File: src/rtl/alu_op_sequencer_if.sv
// Request/result handshake bundle between the entry decoder, the sequencer and the display.
// The master side drives requests and result acceptance; the slave side is the sequencer.
interface alu_op_sequencer_if #(
    parameter int WIDTH = 4,
    parameter int OPW   = 4
);
    logic [2*WIDTH+OPW-1:0] nr_coded;
    logic                   in_valid;
    logic                   in_ready;
    logic [WIDTH-1:0]       result;
    logic [WIDTH-1:0]       remainder;
    logic                   flag_c;
    logic                   err;
    logic                   out_valid;
    logic                   out_ready;
    logic                   busy;

    modport master (
        output nr_coded, in_valid, out_ready,
        input  in_ready, result, remainder, flag_c, err, out_valid, busy
    );

    modport slave (
        input  nr_coded, in_valid, out_ready,
        output in_ready, result, remainder, flag_c, err, out_valid, busy
    );
endinterface

File: src/rtl/alu_op_sequencer.sv
// Sequencing controller for the calculator ALU: accepts one {op,b,a} request, runs
// single-cycle add/sub/clr or WIDTH-cycle shift-add mul / restoring div, returns the result.
module alu_op_sequencer #(
    parameter int WIDTH = 4,
    parameter int OPW   = 4
) (
    input  logic             clk,
    input  logic             rst,
    alu_op_sequencer_if.slave bus
);
    localparam int CW = $clog2(WIDTH + 1);

    localparam logic [OPW-1:0] OP_CLR = OPW'(0);
    localparam logic [OPW-1:0] OP_ADD = OPW'(1);
    localparam logic [OPW-1:0] OP_SUB = OPW'(2);
    localparam logic [OPW-1:0] OP_MUL = OPW'(3);
    localparam logic [OPW-1:0] OP_DIV = OPW'(4);

    typedef enum logic [1:0] {
        ST_IDLE,
        ST_EXEC,
        ST_DONE
    } state_t;

    state_t r_state;
    state_t w_state_nxt;

    logic [OPW-1:0]     r_op;
    logic [WIDTH-1:0]   r_opa;
    logic [WIDTH-1:0]   r_opb;
    logic [2*WIDTH-1:0] r_bsh;
    logic [2*WIDTH-1:0] r_acc;
    logic [WIDTH-1:0]   r_rem;
    logic [WIDTH-1:0]   r_quo;
    logic [CW-1:0]      r_cnt;
    logic [WIDTH-1:0]   r_result;
    logic [WIDTH-1:0]   r_remainder;
    logic               r_flag_c;
    logic               r_err;

    logic [WIDTH-1:0]   w_a;
    logic [WIDTH-1:0]   w_b;
    logic [OPW-1:0]     w_op;
    logic               w_accept;
    logic [WIDTH:0]     w_sum;
    logic [WIDTH-1:0]   w_diff;
    logic [2*WIDTH-1:0] w_mul_nxt;
    logic [WIDTH:0]     w_trial;
    logic               w_ge;
    logic [WIDTH-1:0]   w_rem_nxt;
    logic [WIDTH-1:0]   w_quo_nxt;
    logic               w_last;
    logic               w_iter;

    assign w_a  = bus.nr_coded[WIDTH-1:0];
    assign w_b  = bus.nr_coded[2*WIDTH-1:WIDTH];
    assign w_op = bus.nr_coded[2*WIDTH+OPW-1:2*WIDTH];

    assign w_accept = bus.in_valid && (r_state == ST_IDLE);

    assign w_sum  = {1'b0, r_opa} + {1'b0, r_opb};
    assign w_diff = r_opa - r_opb;

    // Multiplier bits are consumed LSB first from r_opa while b<<i walks up in r_bsh.
    assign w_mul_nxt = r_opa[0] ? (r_acc + r_bsh) : r_acc;

    // Dividend bits are consumed MSB first from r_opa; the partial remainder always fits WIDTH bits.
    assign w_trial   = {r_rem, r_opa[WIDTH-1]};
    assign w_ge      = (w_trial >= {1'b0, r_opb});
    assign w_rem_nxt = w_ge ? (w_trial[WIDTH-1:0] - r_opb) : w_trial[WIDTH-1:0];
    assign w_quo_nxt = {r_quo[WIDTH-2:0], w_ge};

    assign w_last = (r_cnt == CW'(WIDTH - 1));
    assign w_iter = (r_op == OP_MUL) || ((r_op == OP_DIV) && (r_opb != '0));

    always_ff @(posedge clk or posedge rst) begin
        if (rst) begin
            r_state <= ST_IDLE;
        end else begin
            r_state <= w_state_nxt;
        end
    end

    always_comb begin
        w_state_nxt = r_state;
        case (r_state)
            ST_IDLE: begin
                if (bus.in_valid) begin
                    w_state_nxt = ST_EXEC;
                end
            end
            ST_EXEC: begin
                if (!w_iter || w_last) begin
                    w_state_nxt = ST_DONE;
                end
            end
            ST_DONE: begin
                if (bus.out_ready) begin
                    w_state_nxt = ST_IDLE;
                end
            end
            default: w_state_nxt = ST_IDLE;
        endcase
    end

    always_ff @(posedge clk or posedge rst) begin
        if (rst) begin
            r_op        <= '0;
            r_opa       <= '0;
            r_opb       <= '0;
            r_bsh       <= '0;
            r_acc       <= '0;
            r_rem       <= '0;
            r_quo       <= '0;
            r_cnt       <= '0;
            r_result    <= '0;
            r_remainder <= '0;
            r_flag_c    <= 1'b0;
            r_err       <= 1'b0;
        end else if (w_accept) begin
            r_op     <= w_op;
            r_opa    <= w_a;
            r_opb    <= w_b;
            r_bsh    <= {{WIDTH{1'b0}}, w_b};
            r_acc    <= '0;
            r_rem    <= '0;
            r_quo    <= '0;
            r_cnt    <= '0;
            r_flag_c <= 1'b0;
            r_err    <= 1'b0;
        end else if (r_state == ST_EXEC) begin
            case (r_op)
                OP_CLR: begin
                    r_result    <= '0;
                    r_remainder <= '0;
                    r_flag_c    <= 1'b0;
                    r_err       <= 1'b0;
                end
                OP_ADD: begin
                    r_result    <= w_sum[WIDTH-1:0];
                    r_remainder <= '0;
                    r_flag_c    <= w_sum[WIDTH];
                end
                OP_SUB: begin
                    r_result    <= w_diff;
                    r_remainder <= '0;
                    r_flag_c    <= (r_opa < r_opb);
                end
                OP_MUL: begin
                    r_acc <= w_mul_nxt;
                    r_bsh <= {r_bsh[2*WIDTH-2:0], 1'b0};
                    r_opa <= {1'b0, r_opa[WIDTH-1:1]};
                    r_cnt <= r_cnt + CW'(1);
                    if (w_last) begin
                        r_result    <= w_mul_nxt[WIDTH-1:0];
                        r_remainder <= '0;
                        r_flag_c    <= |w_mul_nxt[2*WIDTH-1:WIDTH];
                    end
                end
                OP_DIV: begin
                    if (r_opb == '0) begin
                        r_result    <= '1;
                        r_remainder <= r_opa;
                        r_err       <= 1'b1;
                    end else begin
                        r_rem <= w_rem_nxt;
                        r_quo <= w_quo_nxt;
                        r_opa <= {r_opa[WIDTH-2:0], 1'b0};
                        r_cnt <= r_cnt + CW'(1);
                        if (w_last) begin
                            r_result    <= w_quo_nxt;
                            r_remainder <= w_rem_nxt;
                        end
                    end
                end
                default: begin
                    r_result    <= '0;
                    r_remainder <= '0;
                    r_err       <= 1'b1;
                end
            endcase
        end
    end

    assign bus.in_ready  = (r_state == ST_IDLE);
    assign bus.out_valid = (r_state == ST_DONE);
    assign bus.busy      = (r_state != ST_IDLE);
    assign bus.result    = r_result;
    assign bus.remainder = r_remainder;
    assign bus.flag_c    = r_flag_c;
    assign bus.err       = r_err;
endmodule

File: src/flat_wrapper.sv
// flat-port wrapper written by rule: the top's interface ports become plain ports
module alu_op_sequencer_flat 
#(
    parameter int WIDTH = 4,
    parameter int OPW   = 4
)
  (clk, rst, bus_nr_coded, bus_in_valid, bus_out_ready, bus_in_ready, bus_result, bus_remainder, bus_flag_c, bus_err, bus_out_valid, bus_busy);
  alu_op_sequencer_if #(.WIDTH(WIDTH), .OPW(OPW)) bus_i ();
  input  logic clk;
  input  logic rst;
  input wire logic [$bits(bus_i.nr_coded)-1:0] bus_nr_coded;
  input wire logic [$bits(bus_i.in_valid)-1:0] bus_in_valid;
  input wire logic [$bits(bus_i.out_ready)-1:0] bus_out_ready;
  output wire logic [$bits(bus_i.in_ready)-1:0] bus_in_ready;
  output wire logic [$bits(bus_i.result)-1:0] bus_result;
  output wire logic [$bits(bus_i.remainder)-1:0] bus_remainder;
  output wire logic [$bits(bus_i.flag_c)-1:0] bus_flag_c;
  output wire logic [$bits(bus_i.err)-1:0] bus_err;
  output wire logic [$bits(bus_i.out_valid)-1:0] bus_out_valid;
  output wire logic [$bits(bus_i.busy)-1:0] bus_busy;
  assign bus_i.nr_coded = bus_nr_coded;
  assign bus_i.in_valid = bus_in_valid;
  assign bus_i.out_ready = bus_out_ready;
  assign bus_in_ready = bus_i.in_ready;
  assign bus_result = bus_i.result;
  assign bus_remainder = bus_i.remainder;
  assign bus_flag_c = bus_i.flag_c;
  assign bus_err = bus_i.err;
  assign bus_out_valid = bus_i.out_valid;
  assign bus_busy = bus_i.busy;
  alu_op_sequencer #(.WIDTH(WIDTH), .OPW(OPW)) u_core (.clk(clk), .rst(rst), .bus(bus_i));
endmodule
File: config.mk
export PLATFORM = asap7
export DESIGN_NAME = alu_op_sequencer_flat
export DESIGN_NICKNAME = d
export VERILOG_FILES = /design/src/rtl/alu_op_sequencer_if.sv /design/src/rtl/alu_op_sequencer.sv /design/src/flat_wrapper.sv
export SDC_FILE = /design/constraint.sdc
export NUM_CORES = 1
export LEC_CHECK = 0
export BUFFER_PORTS_ARGS = -buffer_cell BUFx2_ASAP7_75t_R
export CORE_MARGIN = 1.5
export CORE_UTILIZATION = 35
export CORNER = TC
export CTS_CLUSTER_DIAMETER = 40
export DETAILED_ROUTE_END_ITERATION = 7
export GPL_TIMING_DRIVEN = 0
export PLACE_DENSITY = 0.6
export SLEW_MARGIN = 20
export SYNTH_ARGS = -nofsm -noshare
export SYNTH_HDL_FRONTEND = slang
export SYNTH_SLANG_ARGS = --single-unit
export TNS_END_PERCENT = 5
File: constraint.sdc
# times in ps, capacitances in fF
create_clock -name clk -period 343 [get_ports clk]
set_input_delay 68.6 -clock clk [delete_from_list [all_inputs] [get_ports clk]]
set_output_delay 68.6 -clock clk [all_outputs]
set_load 2 [all_outputs]
Yosys cells after proc, flatten, opt, wreduce, memory -nomap -nowiden. Cells that the tools add are included.

Bits in registers: 50. Input port bits: 16. Word-level logic and storage cells: 106. Output and inout port bits: 13.

Reductions and logical operators: 24. Muxes and demuxes: 44. Bitwise gates (word level): 1. Equality and inequality tests: 17. Order comparisons: 2. $add $sub $neg: 5.

Operators with widths (number): 2-to-1 mux 4 bit (14); 2-to-1 mux 8 bit (7); 2-to-1 mux 3 bit (7); case mux 4 bit (2 select lines) (2); case mux 4 bit (4 select lines) (1); AND reduction 3 bit (5); != test 3 x 2 -> 1 bit, second input constant (3); adder 8 bit (1); equality test 4 x 2 -> 1 bit, second input constant (2); logical NOT 4 bit (2); != test 2 x 1 -> 1 bit, second input constant (4); nonzero test 2 bit (4); subtractor 4 bit (2); 2-to-1 mux 1 bit (6); 2-to-1 mux 2 bit (3); case mux 2 bit (3 select lines) (1); case mux 3 bit (2 select lines) (1); adder 4 x 4 -> 5 bit (1); >= comparator 5 x 4 -> 1 bit (1); nonzero test 5 bit (1); equality test 4 x 1 -> 1 bit, second input constant (1); equality test 4 x 3 -> 1 bit, second input constant (1); less-than comparator 4 bit (1); != test 2 bit, second input constant (2); 18 further kinds (20).

Longest topological paths before layout.
Depth after elaboration: 7. Gate-level depth with buffers: 11. Depth with buffers taken out: 11.

Worst setup path after synthesis. No wires, ideal clock.

Kind: flip-flop to flip-flop. From: register u_core.r_opb[0]. To: register u_core.r_remainder[3], in the netlist u_core.bus.remainder[3]. Arrival time: 336.4 ps. Library setup time: 21.4 ps. Clock period less this slack: 357.8 ps. Data required time: 321.6 ps. Cell stages (with the launch flop): 12. Slack: -14.8 ps. Path buffers: 0. Cells stage by stage: DFFASRHQNx1 > INVx1 > AND2x2 > FAx1 > INVx1 > FAx1 > XNOR2x2 > OR3x1 > NAND2x1 > OR2x2 > OA211x2 > AO22x1.

Word-level cells in the longest chain between the ends: 5. Elaborated cells between the ends (all ways): 9. Those cells by class: add/sub (1); order compare (1); eq/ne (1); mux (4); reduce/logical (2).

RTL lines: from (decl) (line alu_op_sequencer.sv:30) `logic [WIDTH-1:0] r_opb;`; from (signal assigned) (line alu_op_sequencer.sv:123) `r_opb <= w_b;`; subtractor 4 bit / >= comparator 5 x 4 -> 1 bit (equally long branches) (line alu_op_sequencer.sv:70, alu_op_sequencer.sv:69); 2-to-1 mux 4 bit (line alu_op_sequencer.sv:70) `assign w_rem_nxt = w_ge ? (w_trial[WIDTH-1:0] - r_opb) : w_trial[WIDTH-1:0];`; 2-to-1 mux 4 bit (line alu_op_sequencer.sv:170) `if (w_last) begin`; 2-to-1 mux 4 bit (line alu_op_sequencer.sv:161) `if (r_opb == '0) begin`; case mux 4 bit (2 select lines) (line alu_op_sequencer.sv:132) `case (r_op)`; to (signal assigned) (line alu_op_sequencer.sv:163) `r_remainder <= r_opa;`; to (signal assigned) (line alu_op_sequencer.sv:172) `r_remainder <= w_rem_nxt;`; to (decl) (line alu_op_sequencer.sv:37) `logic [WIDTH-1:0] r_remainder;`.

Parallel ways exist; a longest one is shown, timed or not. The select of a mux whose other input is x is not followed. A chain may end at the register's enable or synchronous reset.

Worst setup path after layout. Same ends and word-level chain as after synthesis.

==> run_results.csv <==
group,metric,value,unit
synth,ys_warn_count,1,
timing,tightest_slew,79.23,ps
synth,ys_types,36,
floorplanning,initial_core_util,0.3614,
setup_path,endpoint_kind,"flop",
clock_tree,root_buffer,"BUFx4",
detailed_routing,final_antenna_net_count,0,
grt,grt-ovfl-total,0,
floorplanning,core_area,144.3,µm²
clock_tree,cts_tree,"built",
detailed_routing,drtIter0Drc,84,
setup_path,critPathBufInv,2,
timing,fmax,2.867,GHz
power,powerDensity,15330,nW/µm²
timing,hold_slack,18.32,ps
min_path,hold_class,"in -> async",
timing,relSlewSlack,0.7524,
timing,fin_skew,3.742,ps
detailed_routing,vias_per_cell,6.723,
detailed_routing,drt_wl_total,1129,µm
power,ir_worst_vdd,3.207,mV
setup_path,r2r_slack,-6,ps
setup_path,critPathKind,"reg -> reg",
floorplanning,die_w,15.21,µm
synth,ys_ff_latch,50,
clock_tree,htree_num_levels,2,
timing,hold_viol,0,
timing,finalCriticalPeriod,348.8,ps
timing,rsz0062_at_grt,"true",
synth,netlist_top_cells_area,"DFFASRHQNx1, AO21x1, NAND2x1",
setup_path,cpMostUsedCell,"FAx1",
cells_and_area,final_core_util,0.4215,
detailed_routing,m3WireLength,549,µm
setup_path,cp_max_fo,3,
synth,synth_top_area_share,0.3633,
power,leakagePower,0.04609,µW
cells_and_area,syn_to_final_growth,16.63,%
setup_path,critPathSlowestCell,"DFFASRHQNx1",
cells_and_area,final_nets,505,
clock_tree,clock-sinks,50,
place,gp_congestion,0.5732,
clock_tree,cts_hold_buffers,0,
detailed_routing,drtPass1Iterations,4,
detailed_routing,m2Wirelength,475,µm
timing,finalSetupViolCount,4,
detailed_routing,drc,0,
setup_path,path_delay_family,"simple AND/OR/NAND/NOR gates",
run_status,status,"finished, violations left",
cells_and_area,layout_common_cells,"DFFASRHQNx1, TIEHIx1, INVx1",
floorplanning,ios,29,
setup_path,cp_cell_sequence,"INVx2, AND2x4, FAx1, INVx1, FAx1, XNOR2x2, OR3x1, NAND2x1, OR2x2, OA211x2, AO22x1",
timing,drv_slew,0,
synth,yosysSeqAreaShare,0.3633,
timing,fin_ws,-5.772,ps
synth,avgSynthCellArea,0.1331,µm²
setup_path,r2r_cells,11,
run_status,violations,"negative setup slack",
synth,synth_top_area_cell,"DFFASRHQNx1",
detailed_routing,m4_length,79,µm
setup_path,required,387,ps
setup_path,crit_arrival,393,ps
place,place_hpwl,883.6,µm
place,port_buffers,28,
floorplanning,die_y,15.21,µm
clock_tree,clock_path_buffers,2,
setup_path,max_stage_delay,67,ps
detailed_routing,wl_per_cell,1.981,µm
floorplanning,dieArea,231.3,µm²
detailed_routing,dr_total_vias,3832,
synth,syn_area,52.17,µm²
synth,synthCells,392,
setup_path,start_kind,"flop",
clock_tree,clk_pin_slew,29,ps
grt,grtUsageTotal,0.06103,
floorplanning,rows,44,
grt,grt_pass1_wl,1798,µm
grt,grt_max_degree,20,
clock_tree,clk_latency,60,ps
cells_and_area,diodes,0,
run,cap_viol_max_count,0,
timing,period_share,1.017,
setup_path,cp_num_cells,11,
cells_and_area,drive_gt1_frac,0.3527,
clock_tree,cts_made_buffers,5,
grt,grt_pass1_vias,3508,
==> synth_stat cells, drive strengths merged <==
cell type and n:
OA222 1, AOI22 2, OA21 23, NAND2 29, AO221 4, OR2 15, AO32 2, OA31 1
NOR3 3, OAI22 3, INV 53, OA22 3, AND4 6, XNOR2 8, AND3 19, NOR2 11
NAND3 1, OA211 18, FA 7, OR4 3, OAI21 12, TIEHI 1, AO22 4, AOI21 3
MAJ 5, AOI221 2, OR3 22, AND2 18, AO31 1, XOR2 5, AO21 32, AO211 3
BUF 22, DFFASRHQN 50
==> flip-flops by register name, summed over array words and instances, names as in the netlist <==
| signal | count |
|---|---|
| u_core.r_acc | 8 |
| u_core.r_bsh | 8 |
| u_core.bus.remainder | 4 |
| u_core.bus.result | 4 |
| u_core.r_op | 4 |
| u_core.r_opa | 4 |
| u_core.r_opb | 4 |
| u_core.r_rem | 4 |
| u_core.r_cnt | 3 |
| u_core.r_quo | 3 |
| u_core.r_state | 2 |
| u_core.bus.err | 1 |
| u_core.bus.flag_c | 1 |
==> final timing paths <==
kind,startpoint,to
worst max-delay path,u_core.r_opb[0]$_DFFE_PP0P_,u_core.bus.remainder[3]$_DFFE_PP0P_
worst min-delay path,rst,u_core.r_bsh[7]$_DFFE_PP0P_
worst max register to register,u_core.r_opb[0]$_DFFE_PP0P_,u_core.bus.remainder[3]$_DFFE_PP0P_
worst min register to register,u_core.r_quo[1]$_DFFE_PP0P_,u_core.r_quo[2]$_DFFE_PP0P_
max in group asynchronous,rst,u_core.r_opa[3]$_DFFE_PP0P_
min in group clk,bus_nr_coded[10],u_core.r_op[2]$_DFFE_PP0P_
==> stage by stage <==
step	cell area [µm²]	TNS [ps]	std cells	power, µW	setup slack (ps)
6_report	60.84	-14.30	570	932.7	-5.772
5_1_grt	60.84	-100.7	570	972.4	-16.56
4_1_cts	60.74	-23.80	570	933.5	-10.58
3_5_place_dp	59.40	-256.9	559	821.4	-45.21
3_3_place_gp	58.92	-222.3	557	815.0	-41.15
2_1_floorplan	54.31	-14.81	441	737.2	-14.81
==> layer usage <==
| layer | track usage | part of all wire |
|---|---|---|
| M7 | 0 | 0 |
| M6 | 0 | 0 |
| M5 | 0.01559 | 0.021 |
| M4 | 0.01368 | 0.070 |
| M3 | 0.1222 | 0.49 |
| M2 | 0.1447 | 0.42 |
==> worst reg2reg max path, stage by stage, from the launching register on <==
cell and delay (ps):
DFFASRHQNx1 67, INVx2 17, AND2x4 23, FAx1 19, INVx1 18, FAx1 31
XNOR2x2 45, OR3x1 31, NAND2x1 15, OR2x2 21, OA211x2 25, AO22x1 21
==> cell families (layout without fill, tap and decap cells) <==
group / Yosys count / after routing / synth area share
AOI/OAI and AO/OA: 114 / 114 / 0.2538
adders and majority gates: 12 / 12 / 0.03997
xor gates and xnor gates: 13 / 13 / 0.03997
DFF: 50 / 50 / 0.3633
other: 1 / 50 / 0.0008385
buffers and inverters: 75 / 116 / 0.08077
and+or+nand+nor: 127 / 127 / 0.2214
==> repair_timing <==
action | in CTS | in global routing
setup endpoints to repair | 16 | 15
pin swaps | 5 | 3
hold endpoints to repair | 0 | 0
gates cloned | 0 | 0
resized for setup | 7 | 3
setup buffers | 4 | 0
==> area by class of cell <==
class / instances / area, µm²
fillers: 763 / 83.50
multi-input cells: 266 / 29.03
flip-flops and latches: 50 / 18.95
repair buffers: 34 / 2.858
well taps: 88 / 2.566
inverters: 53 / 2.377
tie cells: 50 / 2.187
plain buffers: 22 / 2.041
clock buffers: 6 / 0.7144
clock inverters: 1 / 0.1166
==> where the power goes <==
part / switching (µW) / internal (µW) / total [µW]
Clock: 56.7 / 41.0 / 97.7
Sequential: 48.4 / 215 / 263
Combinational: 292 / 279 / 572
Total: 398 / 535 / 933
No activity file was read; power rests on OpenSTA's default activity.
